==> src/rtl/alu_pkg.sv <==
// ----------------------------------------------------------------------------
// alu_pkg
// Shared definitions for the ALU arbiter slice: default datapath widths, the
// ALU control codes understood by the shared ALU, and the arbiter FSM state
// encoding.
// ----------------------------------------------------------------------------
package alu_pkg;

  // Default datapath widths
  localparam int WIDTH  = 32;
  localparam int CTRL_W = 4;

  // ALU control codes. Any code not listed makes the ALU produce 0.
  // ALU_NOP is what the arbiter drives while no operation is in flight.
  localparam logic [3:0] ALU_ADD = 4'b0000;
  localparam logic [3:0] ALU_SUB = 4'b0001;
  localparam logic [3:0] ALU_AND = 4'b0010;
  localparam logic [3:0] ALU_OR  = 4'b0011;
  localparam logic [3:0] ALU_SLT = 4'b0100;
  localparam logic [3:0] ALU_NOP = 4'b1111;

  // Arbiter FSM state encoding
  localparam logic [1:0] ST_IDLE = 2'd0;
  localparam logic [1:0] ST_EXEC = 2'd1;
  localparam logic [1:0] ST_RESP = 2'd2;

endpackage : alu_pkg

==> src/rtl/alu_arb_grant.sv <==
// ----------------------------------------------------------------------------
// alu_arb_grant
// Two-way grant logic for the ALU arbiter. Produces a one-hot grant among the
// requesters whose valid is high; grant is all-zero when nobody is valid.
//
// Ports:
//   valid0_i    - requester 0 has a request pending
//   valid1_i    - requester 1 has a request pending
//   lastGrant_i - requester granted on the most recent accept (0 or 1)
//   grant_o     - one-hot grant, bit N set means requester N wins
//
// Configuration macro: ALU_ARB_RR_EN
//   defined   - round-robin: on a tie, the requester not in lastGrant_i wins
//   undefined - fixed priority: requester 0 always wins a tie, lastGrant_i
//               is ignored
// ----------------------------------------------------------------------------
module alu_arb_grant (
  input  logic       valid0_i,
  input  logic       valid1_i,
  input  logic       lastGrant_i,
  output logic [1:0] grant_o
);

  import alu_pkg::*;

`ifndef ALU_ARB_RR_EN
  // Fixed priority has no use for the grant history.
  logic unusedLastGrant;
  assign unusedLastGrant = lastGrant_i;
`endif

  // Tie resolution is the only place the two arbitration policies differ.
  always_comb begin
    grant_o = 2'b00;
    if (valid0_i && valid1_i) begin
`ifdef ALU_ARB_RR_EN
      grant_o = lastGrant_i ? 2'b01 : 2'b10;
`else
      grant_o = 2'b01;
`endif
    end else if (valid0_i) begin
      grant_o = 2'b01;
    end else if (valid1_i) begin
      grant_o = 2'b10;
    end
  end

endmodule : alu_arb_grant

==> src/rtl/alu_arbiter.sv <==
// ----------------------------------------------------------------------------
// alu_arbiter
// Arbiter and sequencer for the single shared combinational ALU. Two
// requesters (execute stage and address generation) present operands plus an
// ALU control code over valid/ready. One request is granted at a time, its
// operands are registered and driven into the ALU for one cycle, the ALU
// result is captured and then returned to the owning requester, held until
// that requester takes it.
//
// Sequence: IDLE --accept--> EXEC --capture--> RESP --rsp handshake--> IDLE
//
// Ports:
//   clk, rst_n                 - clock, asynchronous active-low reset
//   Req0Valid/Req1Valid        - request present
//   Req0Ready/Req1Ready        - request accepted (IDLE and granted only)
//   Req0A/B, Req1A/B           - operands
//   Req0Ctrl/Req1Ctrl          - ALU control code, passed through unmodified
//   Rsp0Valid/Rsp1Valid        - result available for that requester
//   Rsp0Ready/Rsp1Ready        - requester takes the result
//   RspResult                  - captured result, shared by both responses
//   AluA/AluB/AluCtrl          - to the ALU; zeros and ALU_NOP outside EXEC
//   AluResult                  - from the ALU
//   Busy                       - high in any state other than IDLE
//
// Configuration macro: ALU_ARB_RR_EN (round-robin tie breaking when defined,
// fixed priority to requester 0 when undefined).
// ----------------------------------------------------------------------------
module alu_arbiter #(
  parameter int WIDTH  = alu_pkg::WIDTH,
  parameter int CTRL_W = alu_pkg::CTRL_W
) (
  input  logic              clk,
  input  logic              rst_n,
  input  logic              Req0Valid,
  output logic              Req0Ready,
  input  logic [WIDTH-1:0]  Req0A,
  input  logic [WIDTH-1:0]  Req0B,
  input  logic [CTRL_W-1:0] Req0Ctrl,
  input  logic              Req1Valid,
  output logic              Req1Ready,
  input  logic [WIDTH-1:0]  Req1A,
  input  logic [WIDTH-1:0]  Req1B,
  input  logic [CTRL_W-1:0] Req1Ctrl,
  output logic              Rsp0Valid,
  input  logic              Rsp0Ready,
  output logic              Rsp1Valid,
  input  logic              Rsp1Ready,
  output logic [WIDTH-1:0]  RspResult,
  output logic [WIDTH-1:0]  AluA,
  output logic [WIDTH-1:0]  AluB,
  output logic [CTRL_W-1:0] AluCtrl,
  input  logic [WIDTH-1:0]  AluResult,
  output logic              Busy
);

  import alu_pkg::*;

  localparam logic [CTRL_W-1:0] CTRL_IDLE = CTRL_W'(ALU_NOP);

  logic [1:0]        state_q,  state_d;
  logic              owner_q,  owner_d;
  logic [WIDTH-1:0]  opA_q,    opA_d;
  logic [WIDTH-1:0]  opB_q,    opB_d;
  logic [CTRL_W-1:0] ctrl_q,   ctrl_d;
  logic [WIDTH-1:0]  result_q, result_d;

  logic [1:0] grant;
  logic       lastGrant;
  logic       inIdle;
  logic       accept;
  logic       rspFire;

  assign inIdle = (state_q == ST_IDLE);

`ifdef ALU_ARB_RR_EN
  // Grant history for round-robin; starts at 1 so requester 0 wins the
  // first tie after reset.
  logic lastGrant_q, lastGrant_d;

  always_comb begin
    lastGrant_d = lastGrant_q;
    if (accept) begin
      lastGrant_d = grant[1];
    end
  end

  always_ff @(posedge clk or negedge rst_n) begin
    if (!rst_n) begin
      lastGrant_q <= 1'b1;
    end else begin
      lastGrant_q <= lastGrant_d;
    end
  end

  assign lastGrant = lastGrant_q;
`else
  assign lastGrant = 1'b1;
`endif

  alu_arb_grant u_grant (
    .valid0_i    (Req0Valid),
    .valid1_i    (Req1Valid),
    .lastGrant_i (lastGrant),
    .grant_o     (grant)
  );

  // Grant already implies the matching valid, so ready never asserts for an
  // absent request. Gating with rst_n keeps ready low while reset is held.
  assign Req0Ready = rst_n && inIdle && grant[0];
  assign Req1Ready = rst_n && inIdle && grant[1];
  assign accept    = inIdle && (grant != 2'b00);

  assign Rsp0Valid = (state_q == ST_RESP) && !owner_q;
  assign Rsp1Valid = (state_q == ST_RESP) &&  owner_q;
  assign rspFire   = (Rsp0Valid && Rsp0Ready) || (Rsp1Valid && Rsp1Ready);
  assign RspResult = result_q;
  assign Busy      = !inIdle;

  // The ALU only sees real operands during EXEC; otherwise it is parked on
  // zeros with the idle code so it produces 0.
  always_comb begin
    AluA    = '0;
    AluB    = '0;
    AluCtrl = CTRL_IDLE;
    if (state_q == ST_EXEC) begin
      AluA    = opA_q;
      AluB    = opB_q;
      AluCtrl = ctrl_q;
    end
  end

  // Next-state logic: latch the granted request on accept, capture the ALU
  // output at the end of EXEC, and hold everything in RESP until the owner
  // takes the result.
  always_comb begin
    state_d  = state_q;
    owner_d  = owner_q;
    opA_d    = opA_q;
    opB_d    = opB_q;
    ctrl_d   = ctrl_q;
    result_d = result_q;
    case (state_q)
      ST_IDLE: begin
        if (accept) begin
          owner_d = grant[1];
          opA_d   = grant[1] ? Req1A    : Req0A;
          opB_d   = grant[1] ? Req1B    : Req0B;
          ctrl_d  = grant[1] ? Req1Ctrl : Req0Ctrl;
          state_d = ST_EXEC;
        end
      end
      ST_EXEC: begin
        result_d = AluResult;
        state_d  = ST_RESP;
      end
      ST_RESP: begin
        if (rspFire) begin
          state_d = ST_IDLE;
        end
      end
      default: begin
        state_d = ST_IDLE;
      end
    endcase
  end

  always_ff @(posedge clk or negedge rst_n) begin
    if (!rst_n) begin
      state_q  <= ST_IDLE;
      owner_q  <= 1'b0;
      opA_q    <= '0;
      opB_q    <= '0;
      ctrl_q   <= '0;
      result_q <= '0;
    end else begin
      state_q  <= state_d;
      owner_q  <= owner_d;
      opA_q    <= opA_d;
      opB_q    <= opB_d;
      ctrl_q   <= ctrl_d;
      result_q <= result_d;
    end
  end

endmodule : alu_arbiter

==> config.mk <==
export PLATFORM = ihp-sg13g2
export DESIGN_NAME = alu_arbiter
export DESIGN_NICKNAME = d
export VERILOG_FILES = /design/src/rtl/alu_pkg.sv /design/src/rtl/alu_arb_grant.sv /design/src/rtl/alu_arbiter.sv
export SDC_FILE = /design/constraint.sdc
export NUM_CORES = 1
export LEC_CHECK = 0
export BUFFER_PORTS_ARGS = -buffer_cell sg13g2_buf_2
export CORE_UTILIZATION = 50
export DETAILED_ROUTE_END_ITERATION = 8
export MAX_ROUTING_LAYER = Metal4
export PLACE_DENSITY = 0.85
export SKIP_LAST_GASP = 1
export SLEW_MARGIN = 25
export SYNTH_ARGS = -nofsm -noshare
export SYNTH_HDL_FRONTEND = slang
export SYNTH_HIERARCHICAL = 1
export SYNTH_SLANG_ARGS = --single-unit
==> constraint.sdc <==
create_clock -name clk -period 2.07 [get_ports clk]
set_clock_uncertainty 0.2 [all_clocks]
set_input_delay 0.207 -clock clk [delete_from_list [all_inputs] [get_ports clk]]
set_output_delay 0.207 -clock clk [all_outputs]
set_load 0.03 [all_outputs]
==> out/results.tsv, run 1 <==
stage	metric	value	unit
outcome	status	finished with violations	
outcome	failing checks	fanout limit	
logic_synthesis	Mapped Area	9310	um2
cts	CTS buffer count	17	
power_and_ir_drop	logic gate share of total power	38.1	%
route	# DRC	0	
cts	Clk Latency, worst-skew pair	340	ps
power_and_ir_drop	Seq pwr share	49.5	%
timing	# setup viols final	0	
power_and_ir_drop	clock network fraction of design power	12.4	%
timing	max-fanout violation count	1	
global_route	largest net degree at the start of global routing	17	
worst_setup_path	r2r setup slk	430	ps
worst_setup_path	startpoint types	primary input	
cts	CTS tree	done	
worst_setup_path	CP Cell Sequence	dlygate4sd3_1 -> buf_2 -> nor2b_2 -> buf_2 -> buf_1 -> mux2_1 -> dlygate4sd3_1 -> mux2_1	
worst_setup_path	reg2reg end	RspResult[27]	
worst_setup_path	critical path fanouts, max	8	
timing	final clock period utilization by the worst path	98.3	%
route	1st-iter DRT viols	422	
timing	RSZ-0062 raised after global routing	no	
worst_setup_path	Levels on crit path	8	
timing	final worst slack	36.1	ps
global_route	GRT Util Overall	18.6	%
logic_synthesis	Avg Inst Size Synth	24.2	um2
timing	Fin. Hold Viols	0	
power_and_ir_drop	Power Total	0.00902	W
timing	Final TNS setup	0	ps
global_route	GRT Residual Overflow	0	
floorplan	initial core utilization	51.8	%
worst_setup_path	buffers plus inverters on the worst setup path	5	
worst_setup_path	Critical Path Max Stage Delay	400	ps
flow_run	maxcap violations	0	
floorplan	IO Count	279	
floorplan	core area	18000	um2
placed_design	RD Place Congestion	0.753	
route	per-cell routed wire length	36.8	um
global_route	first-pass GRT wire length	42.5	mm
final_layout	share of post-route cells with drive strength above 1	34.2	%
worst_setup_path	Crit. End Element	flip-flop	
logic_synthesis	Post-Synthesis Cells	384	
worst_setup_path	Setup CP Type	primary input to flip-flop	
placed_design	placed cell area	11800	um2
floorplan	DIE HEIGHT	171	um
logic_synthesis	Synth Warn #	4	
floorplan	Die ar.	29400	um2
floorplan	# rows	35	
timing	Peak Freq	492	MHz
worst_setup_path	Arr. time, crit path	2060	ps
floorplan	num tapcells	0	
timing	max-slew violations	0	
route	drt total wl	32.7	mm
timing	fin crit period	2030	ps
worst_setup_path	Worst R2R Path Depth	5	
cts	Root Buffer	buf_4	
cts	Clock Sink Count	103	
route	first drt pass iteration count	5	
logic_synthesis	Synth Net Count	558	
placed_design	pre-CTS WS	440	ps
cts	clock slew at reported path FFs	40	ps
final_layout	Final Cell Area	15100	um2
final_layout	Final Util	84.1	%
global_route	vias in the first global route	5190	
worst_hold_path	hold crit path type	primary input to flip-flop	
global_route	initial antenna violation count	0	
floorplan	die width	171	um
power_and_ir_drop	Peak supply drop	8650	uV
route	ANT nets after route	0	
power_and_ir_drop	P_sw	0.00267	W
route	Vias	5384	
power_and_ir_drop	power per cell area	596	nW/um2
power_and_ir_drop	Net Sw Frac	29.6	%
cts	H-tree depth	4	
placed_design	hpwl dp	19.0	mm
placed_design	port bufs	278	
final_layout	Diodes inserted	0	
worst_setup_path	Reg-to-Reg Start	state_q[0]	
worst_setup_path	Worst Path Required	2090	ps
worst_setup_path	slowest CP cell	dlygate4sd3_1	
timing	Slew @ Worst Pin	260	ps
power_and_ir_drop	internal power	0.00635	W
timing	relative slew slack	89.6	%
worst_setup_path	Worst path top cell family by delay	buffers and inverters	
final_layout	synthesis-to-finish area growth	62.5	%
worst_setup_path	crit path launch	Req0Valid	
route	via density per instance	6.04	
power_and_ir_drop	Pleak	360	nW
cts	worst-case clock buffer depth	2	
worst_setup_path	Critical Path End	opB_q[29]	
final_layout	Final #Nets	1058	
[through the flow]
step | instances | hold slack, ps
global placement | 692 | 107
global route | 891 | 72.6
CTS | 863 | -46.2
floorplan | 384 | 96.7
finish | 891 | 81.1
detailed placement | 692 | 109
[worst register-to-register path, stage delays in order, from the launching register on]
cell      delay (ps)
dfrbpq_1         200
nor2b_1          170
buf_1            240
buf_1            190
buf_1            250
mux2_1           250
[power by group through the flow]
stage	Clock, W	Sequential, W	Combinational (W)
after detailed placement	0	0.00442	0.00300
final	0.00112	0.00446	0.00343
after global routing	0.00120	0.00452	0.00360
after floorplan	0	0.00459	0.00189
after global placement	0	0.00438	0.00295
after CTS	0.00112	0.00439	0.00323
[per-layer routing]
metal / routed length [um] / global-route usage, % / share of wire [%]
Metal2: 17900 / 37.4 / 55
Metal3: 12000 / 17.4 / 37
Metal4: 2820 / 1.16 / 8.6
Metal5: 0 / - / 0
[state kept, by name (all words and copies together) (netlist names)]
signal / cells
ctrl_q: 4
owner_q: 1
state_q: 2
opA_q: 32
opB_q: 32
RspResult: 32
[placed cells by master (no fill, tap or decap)]
| cell type | n |
|---|---|
| and2_1 | 64 |
| nor2b_2 | 2 |
| buf_2 | 283 |
| and3_1 | 2 |
| mux2_1 | 169 |
| inv_1 | 11 |
| buf_4 | 2 |
| dfrbpq_1 | 103 |
| nand2b_1 | 5 |
| nor2b_1 | 1 |
| nor2_2 | 1 |
| buf_1 | 51 |
| dlygate4sd3_1 | 173 |
| buf_8 | 17 |
| a21oi_1 | 1 |
| nor2_1 | 4 |
| or2_1 | 1 |
| a21o_1 | 1 |
[what timing repair did]
action	4_1_cts	5_1_grt
setup buffers	0	0
endpoints found under the hold margin	106	14
setup endpoints to repair	0	24
hold buffers	145	28
resized for setup	0	3
[worst min path at each step]
stage	startpoint	to	slack [ps]	depth (start not counted)
6_report	Req1Valid	state_q[0]	80	4
5_1_grt	Req1Valid	state_q[0]	70	4
4_1_cts	Req1B[13]	opB_q[13]	-50	3
3_5_place_dp	opB_q[26]	opB_q[26]	110	1
3_3_place_gp	opA_q[14]	opA_q[14]	110	1
2_1_floorplan	rst_n	RspResult[0]	100	0
[cell type report]
cell class	instances	area, um2
multi-input cells	251	3820
clock inverters	9	49.0
repair buffers	509	5800
clock buffers	17	392
inverters	2	10.9
flip-flops and latches	103	5050
fillers	523	2850
Power figures use the tool's default switching activity.
==> run 2, diff against run 1 <==
- SYNTH_HIERARCHICAL: 1 -> not set
==> out/results.tsv, run 2 <==
stage	metric	value	unit
outcome	status	finished with violations	
outcome	failing checks	fanout limit	
logic_synthesis	Post-Synthesis Cells	383	
timing	final clock period utilization by the worst path	97.9	%
logic_synthesis	Commonest cells post-synth	mux2_1, dfrbpq_1, and2_1	
floorplan	die width	172	um
timing	relative slew slack	87.8	%
cts	Clock Sink Count	103	
timing	Peak Freq	493	MHz
timing	max-fanout violation count	1	
logic_synthesis	Mapped Area	9350	um2
timing	Fin. Hold Viols	0	
global_route	largest net degree at the start of global routing	17	
final_layout	Final Util	84.0	%
placed_design	port bufs	278	
global_route	GRT Util Overall	17.4	%
worst_setup_path	Crit. End Element	flip-flop	
route	first drt pass iteration count	4	
worst_setup_path	cell mode on critical path	buf_2	
global_route	GRT Residual Overflow	0	
logic_synthesis	main area contributors after synthesis	dfrbpq_1, mux2_1, and2_1	
placed_design	placed cell area	11900	um2
power_and_ir_drop	Power Total	0.00926	W
power_and_ir_drop	Peak supply drop	4880	uV
cts	Clk Latency, worst-skew pair	330	ps
flow_run	maxcap violations	0	
final_layout	Diodes inserted	0	
final_layout	Final #Nets	1057	
worst_setup_path	Worst Path Required	2080	ps
cts	CTS tree	done	
floorplan	core area	18000	um2
worst_setup_path	CP Cell Sequence	dlygate4sd3_1 -> buf_2 -> nor2b_2 -> buf_2 -> buf_2 -> mux2_1 -> dlygate4sd3_1 -> mux2_1	
timing	max-slew violations	0	
worst_setup_path	critical path fanouts, max	8	
worst_setup_path	Setup CP Type	primary input to flip-flop	
logic_synthesis	count leader, synth	mux2_1	
timing	# setup viols final	0	
global_route	vias in the first global route	5173	
cts	Root Buffer	buf_4	
logic_synthesis	Synth area leader	dfrbpq_1	
worst_setup_path	Critical Path Max Stage Delay	390	ps
worst_setup_path	slowest CP cell	dlygate4sd3_1	
logic_synthesis	top cell type's share of synthesized area	54.0	%
timing	fin crit period	2030	ps
route	Vias	5123	
power_and_ir_drop	Pleak	367	nW
timing	Final TNS setup	0	ps
global_route	initial antenna violation count	0	
worst_setup_path	Worst path top cell family by delay	buffers and inverters	
floorplan	IO Count	279	
route	# DRC	0	
floorplan	initial core utilization	51.8	%
final_layout	commonest non-fill, non-tap cell in the layout	buf_2	
route	WL Metal4	1.65	mm
logic_synthesis	Synth Net Count	557	
logic_synthesis	Yosys cell types	17	
floorplan	Die ar.	29500	um2
cts	CTS buffer count	17	
floorplan	num tapcells	0	
route	Metal3 Wirelength	11.7	mm
final_layout	synthesis-to-finish area growth	62.0	%
cts	H-tree depth	4	
final_layout	most frequent cells in the layout	buf_2, dlygate4sd3_1, mux2_1, dfrbpq_1, and2_1	
final_layout	share of post-route cells with drive strength above 1	35.6	%
placed_design	hpwl dp	19.0	mm
placed_design	pre-CTS WS	452	ps
logic_synthesis	Synth Warn #	1	
route	Metal2 WL	16.8	mm
worst_setup_path	startpoint types	primary input	
cts	worst-case clock buffer depth	2	
logic_synthesis	Top FF cell, synth	dfrbpq_1	
logic_synthesis	Yosys reg bits	103	
global_route	first-pass GRT wire length	40.9	mm
final_layout	fillcell total	527	
route	1st-iter DRT viols	360	
placed_design	RD Place Congestion	0.763	
logic_synthesis	Avg Inst Size Synth	24.4	um2
floorplan	# rows	35	
power_and_ir_drop	power per cell area	611	nW/um2
cts	clock slew at reported path FFs	40	ps
floorplan	DIE HEIGHT	172	um
timing	Slew @ Worst Pin	307	ps
route	per-cell routed wire length	33.8	um
route	drt total wl	30.1	mm
worst_setup_path	Arr. time, crit path	2040	ps
route	ANT nets after route	0	
worst_setup_path	buffers plus inverters on the worst setup path	5	
timing	final worst slack	43.3	ps
logic_synthesis	register area share after synthesis	54.0	%
route	via density per instance	5.76	
cts	post-CTS setup buffer count	0	
worst_hold_path	hold crit path type	primary input to flip-flop	
final_layout	Final Cell Area	15100	um2
-- run 2: metrics by stage --
stage,hold WS (ps),cells
after floorplan,85.7,383
after global placement,108,692
after detailed placement,109,692
after CTS,-36.7,863
after global routing,4.60,890
final,0.732,890
-- run 2: worst register-to-register path, stage delays in order, from the launching register on --
cell      delay, ps
dfrbpq_1        200
nor2_2          150
nor2b_2         260
buf_1           260
buf_1           260
mux2_1          210
-- run 2: worst paths after layout --
path                            start         to  slack (ps)  cells after the start
setup / recovery            Req1Valid  opA_q[10]          40                      8
max in group asynchronous       rst_n  opB_q[25]         720                      5
setup reg to reg           state_q[1]  ctrl_q[0]         410                      5
hold / removal              Req0B[25]  opB_q[25]         0.7                      3
hold reg to reg             ctrl_q[2]  ctrl_q[2]         120                      1
min in group asynchronous       rst_n  opA_q[11]         320                      2
-- run 2: timing repair --
action                                  in CTS  in global routing
hold endpoints to repair                   105                 14
endpoints found under the setup margin       0                  5
hold buffers                               145                 27
gates resized for setup                      0                  1
-- run 2: logic make-up (layout without fill, tap and decap cells) --
logic type	Yosys count	after routing	synth area share (%)
muxes	169	169	32.8
and+or+nand+nor	81	81	7.94
buffers and inverters	29	536	5.16
DFF	103	103	54.0
AOI/OAI and AO/OA	1	1	0.116
-- run 2: cell type report --
type | count | area, um2 | area share, %
repair buffers | 508 | 5820 | 38.5
flip-flops and latches | 103 | 5050 | 33.3
multi-input cells | 251 | 3820 | 25.2
clock buffers | 17 | 392 | 2.59
clock inverters | 9 | 49.0 | 0.323
inverters | 2 | 10.9 | 0.0719
-- run 2: power breakdown --
group / internal (W) / switching, W / total (W)
Combinational: 0.00187 / 0.00184 / 0.00370
Clock: 0.000597 / 0.000501 / 0.00110
Sequential: 0.00408 / 0.000383 / 0.00446
-- run 2: metal layers --
metal	GRT usage, %	up-vias	share of wire, %
Metal5	-	-	0
Metal4	0.492	0	5.5
Metal3	17.4	218	39
Metal2	34.2	2492	56
Metal1	-	2413	-
==> run 3, diff against run 2 <==
- clock period: 2.07 -> 2.45 ns (I/O delays scaled with it)
==> out/results.tsv, run 3 (synthesis gave the netlist of run 2 again) <==
stage	metric	value	unit
global_route	GRT Util Overall	17.2	%
timing	final clock period utilization by the worst path	86.9	%
cts	worst-case clock buffer depth	2	
final_layout	Final #Nets	1031	
cts	Clk Latency, worst-skew pair	330	ps
flow_run	maxcap violations	0	
cts	post-CTS setup buffer count	0	
worst_setup_path	critical path fanouts, max	8	
timing	Final TNS setup	0	ps
worst_setup_path	Worst Path Required	2470	ps
global_route	largest net degree at the start of global routing	17	
route	Vias	4815	
final_layout	Final Util	81.4	%
power_and_ir_drop	power per cell area	527	nW/um2
route	1st-iter DRT viols	280	
final_layout	Final Cell Area	14700	um2
worst_setup_path	Arr. time, crit path	2150	ps
timing	Fin. Hold Viols	0	
worst_hold_path	hold crit path type	primary input to flip-flop	
final_layout	multi-input logic area	3820	um2
power_and_ir_drop	Peak supply drop	9280	uV
cts	Clock Sink Count	103	
worst_setup_path	Crit. End Element	flip-flop	
cts	clock slew at reported path FFs	40	ps
timing	relative slew slack	90.1	%
placed_design	hpwl dp	18.8	mm
global_route	GRT Residual Overflow	0	
timing	max-slew violations	0	
floorplan	initial core utilization	51.8	%
placed_design	RD Place Congestion	0.774	
cts	CTS buffer count	17	
timing	max-fanout violation count	1	
timing	Peak Freq	470	MHz
final_layout	synthesis-to-finish area growth	57.0	%
power_and_ir_drop	Pleak	377	nW
final_layout	share of post-route cells with drive strength above 1	35.3	%
final_layout	most frequent cells in the layout	buf_2, mux2_1, dlygate4sd3_1, dfrbpq_1, and2_1	
timing	RSZ-0062 raised after global routing	no	
timing	# setup viols final	0	
route	drt total wl	28.1	mm
final_layout	Diodes inserted	0	
route	WL Metal4	1.27	mm
cts	H-tree depth	4	
worst_setup_path	startpoint types	primary input	
global_route	vias in the first global route	5129	
route	# DRC	0	
floorplan	die width	172	um
floorplan	# rows	35	
cts	CTS tree	done	
route	Metal2 WL	15.8	mm
route	Metal3 Wirelength	11.0	mm
placed_design	placed cell area	11800	um2
cts	Root Buffer	buf_4	
floorplan	core area	18000	um2
route	via density per instance	5.57	
route	first drt pass iteration count	4	
timing	Slew @ Worst Pin	249	ps
floorplan	IO Count	279	
worst_setup_path	Setup CP Type	primary input to flip-flop	
floorplan	DIE HEIGHT	172	um
final_layout	register area	5050	um2
route	per-cell routed wire length	32.5	um
global_route	initial antenna violation count	0	
floorplan	num tapcells	0	
outcome	status	finished with violations	
outcome	failing checks	fanout limit	
route	ANT nets after route	0	
global_route	first-pass GRT wire length	40.3	mm
timing	fin crit period	2130	ps
final_layout	commonest non-fill, non-tap cell in the layout	buf_2	
final_layout	fillcell total	587	
floorplan	Die ar.	29500	um2
placed_design	port bufs	278	
-- run 3: power breakdown --
group	switching [W]	internal [W]	total, W
sequential	0.000309	0.00344	0.00375
combinational	0.00153	0.00153	0.00306
clock	0.000417	0.000504	0.000922
-- run 3: what timing repair did --
action / in CTS / in global routing
hold buffers: 143 / 5
endpoints found under the hold margin: 89 / 3
resized for setup: 0 / 0
-- run 3: path summary, 6_finish.rpt --
kind	from	endpoint	slack (ps)	cells past startpoint
min in group asynchronous	rst_n	opA_q[29]	100	2
max in group asynchronous	rst_n	ctrl_q[0]	1440	4
hold reg to reg	RspResult[7]	RspResult[7]	120	1
setup / recovery	Req1Valid	opB_q[9]	320	8
setup reg to reg	state_q[0]	opB_q[25]	810	5
hold / removal	Rsp0Ready	state_q[1]	20	4
-- run 3: area by class of cell --
class,count,share of cell area (%)
Multi-Input combinational cell,251,26.0
Clock inverter,9,0.334
Sequential cell,103,34.4
Inverter,2,0.0742
Timing Repair Buffer,482,36.5
Clock buffer,17,2.67
-- run 3: metal layers --
metal / global-route usage (%) / part of all wire (%) / up-vias
Metal5: - / 0 / -
Metal4: 0.970 / 4.5 / 0
Metal3: 17.2 / 39 / 163
Metal2: 33.5 / 56 / 2295
Metal1: - / - / 2357
-- run 3: metrics by stage --
step	setup WS, ps	std cells	hold slack, ps	total power [W]
4_1_cts	437	859	0.238	0.00766
6_report	321	864	16.5	0.00773
3_5_place_dp	794	690	109	0.00657
2_1_floorplan	1200	383	94.3	0.00575
3_3_place_gp	866	690	107	0.00647
5_1_grt	289	864	4.13	0.00804
-- run 3: critical path, cell delays in order --
cell and delay (ps):
dlygate4sd3_1 370, buf_2 100, nor2b_2 240, buf_2 210, buf_1 250, mux2_1 220, dlygate4sd3_1 390, mux2_1 130
